==> src/rtl/dmem_loader_if.sv <==
// Bundles the CPU data port, the preload byte stream and the load status
// of dmem_loader. The master side is the CPU / stream source, the slave
// side is the memory itself.
interface dmem_loader_if #(
    parameter int DATA_W = 8,
    parameter int DEPTH  = 8
);
    localparam int ADDR_W = ($clog2(DEPTH) < 1) ? 1 : $clog2(DEPTH);

    logic [ADDR_W-1:0] cpu_addr;
    logic              cpu_we;
    logic [DATA_W-1:0] cpu_wdata;
    logic [DATA_W-1:0] cpu_rdata;
    logic              cpu_hold;
    logic              load_start;
    logic [DATA_W-1:0] ld_data;
    logic              ld_valid;
    logic              ld_last;
    logic              ld_ready;
    logic              ld_done;
    logic [ADDR_W:0]   ld_count;
    logic [DATA_W-1:0] ld_csum;

    modport master (
        output cpu_addr, cpu_we, cpu_wdata, load_start, ld_data, ld_valid, ld_last,
        input  cpu_rdata, cpu_hold, ld_ready, ld_done, ld_count, ld_csum
    );

    modport slave (
        input  cpu_addr, cpu_we, cpu_wdata, load_start, ld_data, ld_valid, ld_last,
        output cpu_rdata, cpu_hold, ld_ready, ld_done, ld_count, ld_csum
    );
endinterface

==> src/rtl/dmem_loader.sv <==
// Register-file data memory for the single-cycle CPU with a streaming
// preload engine. While a load runs the CPU is stalled and its writes are
// dropped; reads keep returning the live array contents.
//
// state | meaning
// IDLE  | CPU owns the array; load_start begins a preload at word 0
// LOAD  | stream beats fill words in order; CPU held off
module dmem_loader #(
    parameter int DATA_W = 8,
    parameter int DEPTH  = 8
) (
    input  logic          clk,
    input  logic          rst_n,
    dmem_loader_if.slave  bus
);
    localparam int ADDR_W = ($clog2(DEPTH) < 1) ? 1 : $clog2(DEPTH);
    localparam logic [ADDR_W:0]   DEPTH_EXT = (ADDR_W+1)'(DEPTH);
    localparam logic [ADDR_W-1:0] PTR_LAST  = ADDR_W'(DEPTH - 1);

    typedef enum logic {IDLE, LOAD} state_t;

    state_t            state_q, state_d;
    logic              ready_q, ready_d;
    logic              done_q, done_d;
    logic              accept;
    logic              last_beat;
    logic              start_load;
    logic              cpu_in_range;
    logic              cpu_wr;
    logic [ADDR_W-1:0] ptr_q;
    logic [ADDR_W:0]   count_q;
    logic [DATA_W-1:0] csum_q;
    logic [DATA_W-1:0] mem [DEPTH];

    assign cpu_in_range = ({1'b0, bus.cpu_addr} < DEPTH_EXT);
    assign start_load   = (state_q == IDLE) && bus.load_start;
    assign cpu_wr       = (state_q == IDLE) && bus.cpu_we && cpu_in_range;

    // Next-state and registered-output decode
    always_comb begin
        state_d   = state_q;
        done_d    = 1'b0;
        accept    = 1'b0;
        last_beat = 1'b0;
        case (state_q)
            IDLE: begin
                if (bus.load_start) begin
                    state_d = LOAD;
                end
            end
            LOAD: begin
                accept    = bus.ld_valid;
                last_beat = bus.ld_valid && (bus.ld_last || (ptr_q == PTR_LAST));
                if (last_beat) begin
                    state_d = IDLE;
                    done_d  = 1'b1;
                end
            end
            default: state_d = IDLE;
        endcase
        ready_d = (state_d == LOAD);
    end

    // State register and registered handshake outputs
    always_ff @(posedge clk or negedge rst_n) begin
        if (!rst_n) begin
            state_q <= IDLE;
            ready_q <= 1'b0;
            done_q  <= 1'b0;
        end else begin
            state_q <= state_d;
            ready_q <= ready_d;
            done_q  <= done_d;
        end
    end

    // Load pointer plus count/checksum of the most recent load
    always_ff @(posedge clk or negedge rst_n) begin
        if (!rst_n) begin
            ptr_q   <= '0;
            count_q <= '0;
            csum_q  <= '0;
        end else if (start_load) begin
            ptr_q   <= '0;
            count_q <= '0;
            csum_q  <= '0;
        end else if (accept) begin
            ptr_q   <= ptr_q + ADDR_W'(1);
            count_q <= count_q + (ADDR_W+1)'(1);
            csum_q  <= csum_q ^ bus.ld_data;
        end
    end

    // Storage array: stream beats in LOAD, CPU writes in IDLE
    always_ff @(posedge clk or negedge rst_n) begin
        if (!rst_n) begin
            for (int i = 0; i < DEPTH; i++) begin
                mem[i] <= '0;
            end
        end else if (accept) begin
            mem[ptr_q] <= bus.ld_data;
        end else if (cpu_wr) begin
            mem[bus.cpu_addr] <= bus.cpu_wdata;
        end
    end

    // Out-of-range CPU reads return zero
    always_comb begin
        bus.cpu_rdata = '0;
        if (cpu_in_range) begin
            bus.cpu_rdata = mem[bus.cpu_addr];
        end
    end

    assign bus.ld_ready = ready_q;
    assign bus.cpu_hold = ready_q;
    assign bus.ld_done  = done_q;
    assign bus.ld_count = count_q;
    assign bus.ld_csum  = csum_q;
endmodule

==> src/flat_wrapper.sv <==
// flat-port wrapper written by rule: the top's interface ports become plain ports
module dmem_loader_flat 
#(
    parameter int DATA_W = 8,
    parameter int DEPTH  = 8
)
  (clk, rst_n, bus_cpu_addr, bus_cpu_we, bus_cpu_wdata, bus_load_start, bus_ld_data, bus_ld_valid, bus_ld_last, bus_cpu_rdata, bus_cpu_hold, bus_ld_ready, bus_ld_done, bus_ld_count, bus_ld_csum);
  dmem_loader_if #(.DATA_W(DATA_W), .DEPTH(DEPTH)) bus_i ();
  input  logic clk;
  input  logic rst_n;
  input wire logic [$bits(bus_i.cpu_addr)-1:0] bus_cpu_addr;
  input wire logic [$bits(bus_i.cpu_we)-1:0] bus_cpu_we;
  input wire logic [$bits(bus_i.cpu_wdata)-1:0] bus_cpu_wdata;
  input wire logic [$bits(bus_i.load_start)-1:0] bus_load_start;
  input wire logic [$bits(bus_i.ld_data)-1:0] bus_ld_data;
  input wire logic [$bits(bus_i.ld_valid)-1:0] bus_ld_valid;
  input wire logic [$bits(bus_i.ld_last)-1:0] bus_ld_last;
  output wire logic [$bits(bus_i.cpu_rdata)-1:0] bus_cpu_rdata;
  output wire logic [$bits(bus_i.cpu_hold)-1:0] bus_cpu_hold;
  output wire logic [$bits(bus_i.ld_ready)-1:0] bus_ld_ready;
  output wire logic [$bits(bus_i.ld_done)-1:0] bus_ld_done;
  output wire logic [$bits(bus_i.ld_count)-1:0] bus_ld_count;
  output wire logic [$bits(bus_i.ld_csum)-1:0] bus_ld_csum;
  assign bus_i.cpu_addr = bus_cpu_addr;
  assign bus_i.cpu_we = bus_cpu_we;
  assign bus_i.cpu_wdata = bus_cpu_wdata;
  assign bus_i.load_start = bus_load_start;
  assign bus_i.ld_data = bus_ld_data;
  assign bus_i.ld_valid = bus_ld_valid;
  assign bus_i.ld_last = bus_ld_last;
  assign bus_cpu_rdata = bus_i.cpu_rdata;
  assign bus_cpu_hold = bus_i.cpu_hold;
  assign bus_ld_ready = bus_i.ld_ready;
  assign bus_ld_done = bus_i.ld_done;
  assign bus_ld_count = bus_i.ld_count;
  assign bus_ld_csum = bus_i.ld_csum;
  dmem_loader #(.DATA_W(DATA_W), .DEPTH(DEPTH)) u_core (.clk(clk), .rst_n(rst_n), .bus(bus_i));
endmodule
==> config.mk <==
export PLATFORM = asap7
export DESIGN_NAME = dmem_loader_flat
export DESIGN_NICKNAME = d
export VERILOG_FILES = /design/src/rtl/dmem_loader_if.sv /design/src/rtl/dmem_loader.sv /design/src/flat_wrapper.sv
export SDC_FILE = /design/constraint.sdc
export NUM_CORES = 1
export LEC_CHECK = 0
export BUFFER_PORTS_ARGS = -buffer_cell BUFx4_ASAP7_75t_R
export CAP_MARGIN = 0
export CORE_ASPECT_RATIO = 0.8
export CORE_MARGIN = 1
export CORE_UTILIZATION = 61
export CORNER = BC
export DETAILED_ROUTE_END_ITERATION = 8
export PLACE_DENSITY = 0.83
export SKIP_LAST_GASP = 1
export SYNTH_ARGS = -nofsm -noshare
export SYNTH_HDL_FRONTEND = slang
export SYNTH_SLANG_ARGS = --single-unit
==> constraint.sdc <==
# times in ps, capacitances in fF
create_clock -name clk -period 191 [get_ports clk]
set_input_delay 0 -clock clk [delete_from_list [all_inputs] [get_ports clk]]
set_output_delay 0 -clock clk [all_outputs]
set_load 3 [all_outputs]
==> impl_metrics.toml, run 1 <==
[floorplan]
core_um2 = 126
dieArea_um2 = 178
die_y_um = 12.1
rows = 37
initial_core_util_pct = 62.2
dieWidth_um = 14.7
pin_count = 48

[final_layout]
area_growth_pct = 18.8
diodes = 0
drive_above_1_share_pct = 39.6
multi_input_area_um2 = 39.7
nNetsFinal = 753
fin_cells = 807
register_area_um2 = 30.7
nFillCells = 625

[sta]
fmax_mhz = 5280
finalSetupViolCount = 0
slew_headroom_pct = 66.4
finClkSkew_ps = 2.83
report.final.hold_viol_count = 0
slew_viol_final = 0
worstMarginPinSlew_ps = 108
hold_slack_ps = 1.59
rsz0062_at_grt = "yes"
fin_ws_ps = 1.72
fin_crit_sh_pct = 99.1
fin_crit_ps = 189

[critical_path]
crit_type = "reg2reg"
r2r_slack_ps = 2
ff2ff_path_depth = 6
crit_start = "u_core.state_q"
arrival_ps = 226
cp-start-kind = "flip-flop"
worstPathMaxFanout = 16
crit_required_ps = 228
worstReg2RegEnd = "u_core.mem[39]"
r2r-start = "u_core.state_q"
worst_setup_path_end_kind = "flip-flop"

[synthesis]
yosys-top-cells-count = "81 x DFFASRHQNx1, 74 x INVx1, 47 x OR3x1"
yosysSeqAreaShare_pct = 39.1
synthMostInstantiatedCell = "DFFASRHQNx1"
postSynthCellCount = 556
async_flop_share_pct = 100
syn_area_um2 = 78.5
post-synth-top-area-cell = "DFFASRHQNx1"
synth_top_area_share_pct = 39.1
synth-seq-cells = 81
ys_warn_count = 1
ys_top_cells_by_area = "DFFASRHQNx1 39%, AO222x2 7.1%, OR3x1 5.2%"
ys.flop_type = "DFFASRHQNx1"
syn_area_per_cell_um2 = 0.141
ys_types = 36

[detailed_routing]
wl_per_cell_um = 2.66
dr.first_iter.drc_count = 246
wl_mm = 2.15
first_pass_iters = 4
ant_nets = 0
num_vias = 6815
via_per_inst = 8.44
drc = 0

[cts]
cts_max_level = 3
cts_tree = "built"
cts.clk_slew.worst_paths_ps = 20
clk_latency_ps = 50
cts_buffers = 9
ctsLongestPathBuffers = 2
clock-sinks = 81
cts_root_buffer = "BUFx4"

[flow_run]
drv_cap = 0

[outcome]
status = "complete, no violations"

[place]
dp_hpwl_mm = 1.48
post-place-ws_ps = 5.39
gp_congestion = 0.640
place_inst = 734
portBuffers = 47

[global_routing]
grt_use_total_pct = 14.5
grt_pass1_wl_mm = 3.19
grt_max_degree = 34
overflow = 0
grt_pass1_vias = 5907

[power_and_ir_drop]
clkPwrFrac_pct = 12.7
seq_power_share_pct = 43.3
internal_power_uw = 1930
power.density_mw_per_mm2 = 32700
power_frac_comb_pct = 43.9
total_leakage_power_uw = 0.0465
p_sw_uw = 1120
peakVddDrop_mv = 9.13
swShare_pct = 36.8

[min_path]
hp-start = "bus_ld_data[5]"
hold-path-endpoint = "u_core.mem[21]"
hp-class = "in2reg"
hold_depth = 5
==> area by class of cell <==
class | instances | share of cell area, %
clock buffers | 11 | 1.14
clock inverters | 5 | 0.735
inverters | 77 | 3.69
multi-input cells | 343 | 42.6
flip-flops and latches | 81 | 32.9
well taps | 74 | 2.31
tie cells | 81 | 3.80
repair buffers | 135 | 12.8
==> routing by layer <==
layer / global-route usage [%] / share of wire [%] / vias to the layer above / routed length [µm]
M6: 0 / 0.23 / 2 / 5
M5: 4.32 / 4.2 / 7 / 91
M2: 33.4 / 28 / 3525 / 601
M3: 27.4 / 47 / 860 / 1000
M1: - / - / 2303 / -
M4: 6.49 / 21 / 118 / 444
M7: 0 / 0 / - / 0
==> layout by cell type (no fill, tap or decap), types with 4 or more instances in the layout <==
master	synthesis	layout
AND2x2	23	23
AND3x1	17	17
AO21x1	24	24
AO222x2	32	32
AO22x1	8	8
AO22x2	6	6
AOI221x1	18	18
AOI22x1	9	9
BUFx2	36	56
BUFx3	10	30
BUFx4	0	54
BUFx6f	9	4
DFFASRHQNx1	81	81
INVx1	74	74
NAND2x1	14	14
NOR2x1	21	21
OA211x2	19	19
OA21x2	37	37
OAI21x1	5	5
OAI22x1	11	11
OR3x1	47	46
OR4x1	27	24
TIEHIx1	1	81
==> cell families after synthesis <==
logic type,Yosys count,share of synthesized area (%)
xor gates and xnor gates,1,0.204
and+or+nand+nor,166,19.9
AOI/OAI and AO/OA,175,30.2
buffers and inverters,132,10.5
other,1,0.0557
DFF,81,39.1
==> power by group through the flow <==
stage / clock, µW / sequential [µW] / combinational (µW)
3_5_place_dp: 0 / 1330 / 1260
4_1_cts: 388 / 1320 / 1300
3_3_place_gp: 0 / 1330 / 1250
6_report: 388 / 1320 / 1340
5_1_grt: 406 / 1330 / 1380
2_1_floorplan: 0 / 1260 / 1030
==> what timing repair did <==
item | CTS | global route
gates resized for setup | 1 | 7
gates cloned | 0 | 1
hold endpoints to repair | 119 | 0
endpoints found under the setup margin | 2 | 29
setup buffers | 1 | 1
hold buffers | 54 | 0
pin swaps | 0 | 4
==> flip-flops by register name, indices dropped and copies added, names as in the netlist <==
register             count
u_core.bus.ld_count      4
u_core.bus.ld_csum       8
u_core.mem              64
u_core.bus.ld_done       1
u_core.state_q           1
u_core.ptr_q             3
==> stage by stage <==
step	TNS [ps]	power, µW	utilization (%)	cell area [µm²]
after CTS	0	3010	73.6	93.0
after floorplan	0	2290	-	82.0
final	0	3050	73.9	93.3
after detailed placement	0	2600	69.1	87.2
after global placement	0	2580	69.1	87.2
after global routing	-2.97	3120	73.9	93.3
==> worst max path at each step <==
stage / end / slack, ps / cells after the start
6_report: u_core.mem[39] / 2 / 6
5_1_grt: bus_cpu_rdata[2] / -1 / 5
3_3_place_gp: u_core.mem[11] / 8 / 4
3_5_place_dp: u_core.mem[11] / 5 / 4
4_1_cts: bus_cpu_rdata[7] / 1 / 5
2_1_floorplan: u_core.mem[24] / 12 / 6
==> critical path: stages (launching register included) <==
cell	delay, ps
DFFASRHQNx1	54
BUFx6f	23
INVx4	12
AO21x1	18
BUFx3	22
OR3x1	27
AOI221x1	14
Power figures use the tool's default switching activity.
==> run 2, diff against run 1 <==
- ABC_AREA: default -> 1
- CORE_UTILIZATION: 61 -> 62
==> run 2 against run 1 <==
The run now ends with negative setup slack unresolved. Combinational power rose by 7%. Clock skew rose by 0.074 ps. Non-clock buffer count rose by 16. Wire length rose by 2.0%. Register-to-register slack got worse by 2 ps. Largest cell class unchanged. Largest power group unchanged.
==> impl_metrics.toml, run 2 <==
[sta]
fin_crit_sh_pct = 100
fmax_mhz = 5240
fin_ws_ps = -0.0168
rsz0062_at_grt = "yes"
worstMarginPinSlew_ps = 201
finalSetupViolCount = 1
report.final.hold_viol_count = 0
fin_setup_tns_ps = -0.0168
finClkSkew_ps = 2.91
slew_viol_final = 0
hold_slack_ps = 3.71
fin_crit_ps = 191
slew_headroom_pct = 37.1

[power_and_ir_drop]
power.density_mw_per_mm2 = 24700
total_power_uw = 2730
total_leakage_power_uw = 0.0623
peakVddDrop_mv = 8.16

[final_layout]
final_common_cell = "NAND2x1"
diodes = 0
design_area_um2 = 110
nFillCells = 736
top_register = "u_core.mem"
drive_above_1_share_pct = 24.9
nNetsFinal = 932
largest_reg_flops = 64
area_growth_pct = 19.6
final_cell_mix = "119 x NAND2x1, 101 x INVx1, 81 x DFFASRHQNx1, 81 x TIEHIx1, 68 x NOR2x1"

[global_routing]
grt_use_total_pct = 13.8
grt_max_degree = 58
grt_pass1_vias = 6581
use_m3_pct = 28.9
grt_util_m4_pct = 4.81
grt.m2_usage_pct = 30.9
busiest_layer = "M2"
grt_pass1_wl_mm = 3.46
overflow = 0

[floorplan]
die_y_um = 12.9
core_um2 = 146
dieWidth_um = 15.6
initial_core_util_pct = 62.9
pin_count = 48
rows = 40
dieArea_um2 = 202

[critical_path]
worst_setup_path_end_kind = "flip-flop"
crit_required_ps = 226
max_stage_delay_ps = 49
ff2ff_path_depth = 6
cp_top_family = "simple AND/OR/NAND/NOR gates"
r2r_slack_ps = -0.02
cp-start-kind = "flip-flop"
cp_num_buf_inv = 2
cpMaxStageDelayCell = "OR3x1"
crit_type = "reg2reg"
worstPathMaxFanout = 10
arrival_ps = 226
path_depth = 6
path_cells = "BUFx6f, INVx1, OR3x1, NOR2x1, AOI21x1, OAI21x1"

[detailed_routing]
num_vias = 6900
ant_nets = 0
wl_m3_mm = 1.11
wl_per_cell_um = 2.21
m2_length_um = 703
wl_mm = 2.19
first_pass_iters = 4
drc = 0
dr.first_iter.drc_count = 139
wl_m4_um = 331
via_per_inst = 6.96

[synthesis]
syn_area_um2 = 92.1
synthMostInstantiatedCell = "NAND2x1"
ys_top_cells_by_area = "DFFASRHQNx1 33%, NAND2x1 11%, NAND3x1 9.6%"
async_flop_share_pct = 100
yosysSeqAreaShare_pct = 33.3
yosys-top-cells-count = "121 x NAND2x1, 102 x INVx1, 81 x DFFASRHQNx1"
syn_area_per_cell_um2 = 0.131
ys_warn_count = 1
postSynthCellCount = 702
synth-seq-cells = 81
synth_top_area_share_pct = 33.3
post-synth-top-area-cell = "DFFASRHQNx1"
ys.flop_type = "DFFASRHQNx1"
ys_types = 31

[outcome]
violations = "negative setup slack"
status = "complete, but fails checks"

[cts]
cts_max_level = 3
cts_tree = "built"
ctsLongestPathBuffers = 2
cts.clk_slew.worst_paths_ps = 20
clock-sinks = 81
cts_buffers = 9
cts_root_buffer = "BUFx4"
clk_latency_ps = 49

[flow_run]
drv_cap = 0

[place]
portBuffers = 47
dp_hpwl_mm = 1.60
gp_congestion = 0.599
placed_cell_area_um2 = 103
post-place-ws_ps = 6.80

[min_path]
hp-class = "in2reg"
hold_depth = 6
==> run 2: worst paths after layout <==
path,to,start
min in group asynchronous,u_core.mem[36],rst_n
worst max register to register,u_core.mem[23],u_core.ptr_q[1]
worst min register to register,u_core.bus.ld_csum[6],u_core.bus.ld_csum[6]
worst max-delay path,u_core.mem[23],u_core.ptr_q[1]
max in group asynchronous,u_core.bus.ld_count[3],rst_n
worst min-delay path,u_core.mem[63],bus_ld_data[7]
==> run 2: power by group <==
group | internal (µW) | switching, µW
combinational | 551 | 877
sequential | 744 | 77.1
clock | 232 | 244
total | 1530 | 1200
==> run 2: cells by family (layout without fill, tap and decap cells) <==
family | Yosys count | after routing | synth area share (%)
AOI/OAI and AO/OA | 183 | 183 | 22.7
xor gates and xnor gates | 1 | 1 | 0.174
buffers and inverters | 146 | 276 | 9.38
DFF | 81 | 81 | 33.3
other | 1 | 81 | 0.0475
and+or+nand+nor | 290 | 290 | 34.4
==> run 2: metal layers <==
layer,part of all wire (%),vias to the layer above
M6,0,0
M7,0,-
M2,32,3737
M4,15,53
M5,1.9,0
M3,51,544
M1,-,2566
==> run 2: per-stage QoR <==
stage / utilization [%] / instances
after detailed placement: 70.4 / 911
after global placement: 70.4 / 911
after floorplan: - / 782
final: 75.3 / 992
after CTS: 75.0 / 989
after global routing: 75.3 / 992
==> run 2: cell type report <==
type	count	area (µm²)	share of cell area, %
sequential	81	30.7	27.9
tie	81	3.54	3.22
timing repair buffer	151	13.6	12.4
clock buffer	12	1.62	1.47
inverter	109	4.90	4.45
clock inverter	4	0.569	0.516
tap	80	2.33	2.12
multi-input combinational	474	52.9	48.0
==> run 2: timing repair <==
action                                  in CTS  in global routing
setup buffers                                0                  3
hold endpoints to repair                   149                  0
gates resized for setup                      0                  1
endpoints found under the setup margin       0                 11
hold buffers                                62                  0
==> run 2: worst min-delay path: stages <==
cell	delay [ps]
BUFx2	10
BUFx4	19
INVx1	10
NOR2x1	10
NOR2x1	9
OAI21x1	7
==> run 3, diff against run 2 <==
- CORE_UTILIZATION: 62 -> 61
- PLACE_DENSITY: 0.83 -> 0.82
==> run 3 against run 2 <==
The run now ends clean. Register-to-register slack gained 2 ps. Hold slack got worse by 0.37 ps. Die area up 1.4%. Non-clock buffer count rose by 12. Setup slack gained 1.9 ps. Count of clock-buffer cells in the layout is 2 lower. First-iteration DRC count is 18% higher.
==> impl_metrics.toml, run 3 (synthesis gave the netlist of run 2 again) <==
[sta]
rsz0062_at_grt = "yes"
slew_viol_final = 0
fin_ws_ps = 1.92
slew_headroom_pct = 76.6
fmax_mhz = 5290
fin_crit_ps = 189
finalSetupViolCount = 0
fin_crit_sh_pct = 99.0
fin_setup_tns_ps = 0
worstMarginPinSlew_ps = 75.0
finClkSkew_ps = 3.89
report.final.hold_viol_count = 0

[final_layout]
multi_input_area_um2 = 53.0
top_register = "u_core.mem"
register_area_um2 = 30.7
final_common_cell = "NAND2x1"
area_growth_pct = 21.2
nFillCells = 691
drive_above_1_share_pct = 26.2
nNetsFinal = 944
fin_util_pct = 75.7
diodes = 0
final_cell_mix = "119 x NAND2x1, 100 x INVx1, 81 x DFFASRHQNx1, 81 x TIEHIx1, 66 x NOR2x1"
largest_reg_flops = 64

[floorplan]
rows = 40
die_y_um = 13.0
initial_core_util_pct = 62.5
pin_count = 48
dieArea_um2 = 205
dieWidth_um = 15.7
core_um2 = 148

[critical_path]
arrival_ps = 225
cp_num_buf_inv = 2
cp-start-kind = "flip-flop"
crit_required_ps = 227
max_stage_delay_ps = 51
crit_type = "reg2reg"
cp_top_family = "simple AND/OR/NAND/NOR gates"
cpMaxStageDelayCell = "DFFASRHQNx1"
path_cells = "NOR2x2, BUFx6f, NOR2x2, BUFx3, NAND2x1, NAND2x1, NAND2x1, NAND2x1"
worstPathMaxFanout = 7
worst_setup_path_end_kind = "flip-flop"
cp_common_cell = "NAND2x1"

[detailed_routing]
num_vias = 7069
dr.first_iter.drc_count = 164
wl_mm = 2.24
first_pass_iters = 4
wl_per_cell_um = 2.23
via_per_inst = 7.04
ant_nets = 0
drc = 0

[cts]
cts_root_buffer = "BUFx4"
ctsLongestPathBuffers = 2
cts_buffers = 9
clock-sinks = 81
clk_latency_ps = 50
cts_tree = "built"
cts_max_level = 3
cts.clk_slew.worst_paths_ps = 22

[power_and_ir_drop]
power.density_mw_per_mm2 = 24400
peakVddDrop_mv = 8.33
total_leakage_power_uw = 0.0647

[place]
gp_congestion = 0.641
dp_hpwl_mm = 1.62
portBuffers = 47
post-place-ws_ps = 3.38

[global_routing]
grt_max_degree = 39
grt_pass1_vias = 6543
grt_pass1_wl_mm = 3.48
overflow = 0
grt_use_total_pct = 13.9

[flow_run]
drv_cap = 0

[min_path]
hp-class = "in2reg"

[outcome]
status = "complete, no violations"
-- run 3: changes by cell type in the layout (fill, tap and decap cells not counted) --
cell / previous run / this run
BUFx12: 3 / 1
BUFx2: 62 / 61
BUFx3: 31 / 35
BUFx6f: 11 / 20
INVx1: 101 / 100
INVx2: 7 / 8
INVx3: 2 / 1
INVx4: 2 / 3
INVx5: 0 / 2
NOR2x1: 68 / 66
NOR2x2: 5 / 7
-- run 3: through the flow --
step	hold slack, ps	area (µm²)	power, µW	cells
4_1_cts	1.47	111	2690	999
2_1_floorplan	-16.9	95.7	1960	782
5_1_grt	1.49	112	2800	1004
3_5_place_dp	8.93	104	2230	921
6_report	3.34	112	2720	1004
3_3_place_gp	8.18	104	2210	921
-- run 3: what timing repair did --
item	CTS	global route
pin swaps	2	1
endpoints found under the setup margin	6	24
setup buffers	1	5
resized for setup	0	4
hold endpoints to repair	156	0
hold buffers	61	0
-- run 3: path summary, 6_finish.rpt --
path                                  startpoint                     to  slack (ps)  cells past startpoint
max in group asynchronous                  rst_n         u_core.mem[51]         113                      6
min                               bus_ld_data[7]         u_core.mem[63]           3                      6
min in group asynchronous                  rst_n         u_core.mem[34]           4                      5
max reg2reg                       u_core.state_q          u_core.mem[5]           2                      8
min reg2reg                u_core.bus.ld_csum[0]  u_core.bus.ld_csum[0]          47                      1
max                               u_core.state_q          u_core.mem[5]           2                      8
-- run 3: cell type report --
cell class,instances,share of cell area (%)
Multi-Input combinational cell,474,47.5
Sequential cell,81,27.5
Timing Repair Buffer,163,13.6
Inverter,109,4.40
Tie cell,81,3.17
Tap cell,80,2.09
Clock buffer,10,1.03
Clock inverter,6,0.705
-- run 3: power by group --
| part | switching [µW] | internal [µW] |
|---|---|---|
| Combinational | 890 | 575 |
| Clock | 262 | 172 |
| Sequential | 78.9 | 743 |
-- run 3: worst min-delay path, stage by stage --
cell	delay, ps
BUFx2	10
BUFx4	19
INVx1	11
NOR2x1	10
NOR2x1	9
OAI21x1	7
-- run 3: metal layers --
layer | up-vias | part of all wire (%) | wire, µm | global-route usage [%]
M1 | 2592 | - | - | -
M7 | - | 0 | 0 | 0
M4 | 37 | 16 | 361 | 6.41
M5 | 0 | 1.3 | 30 | 1.79
M3 | 581 | 51 | 1150 | 29.0
M6 | 0 | 0 | 0 | 0
M2 | 3859 | 31 | 696 | 30.7
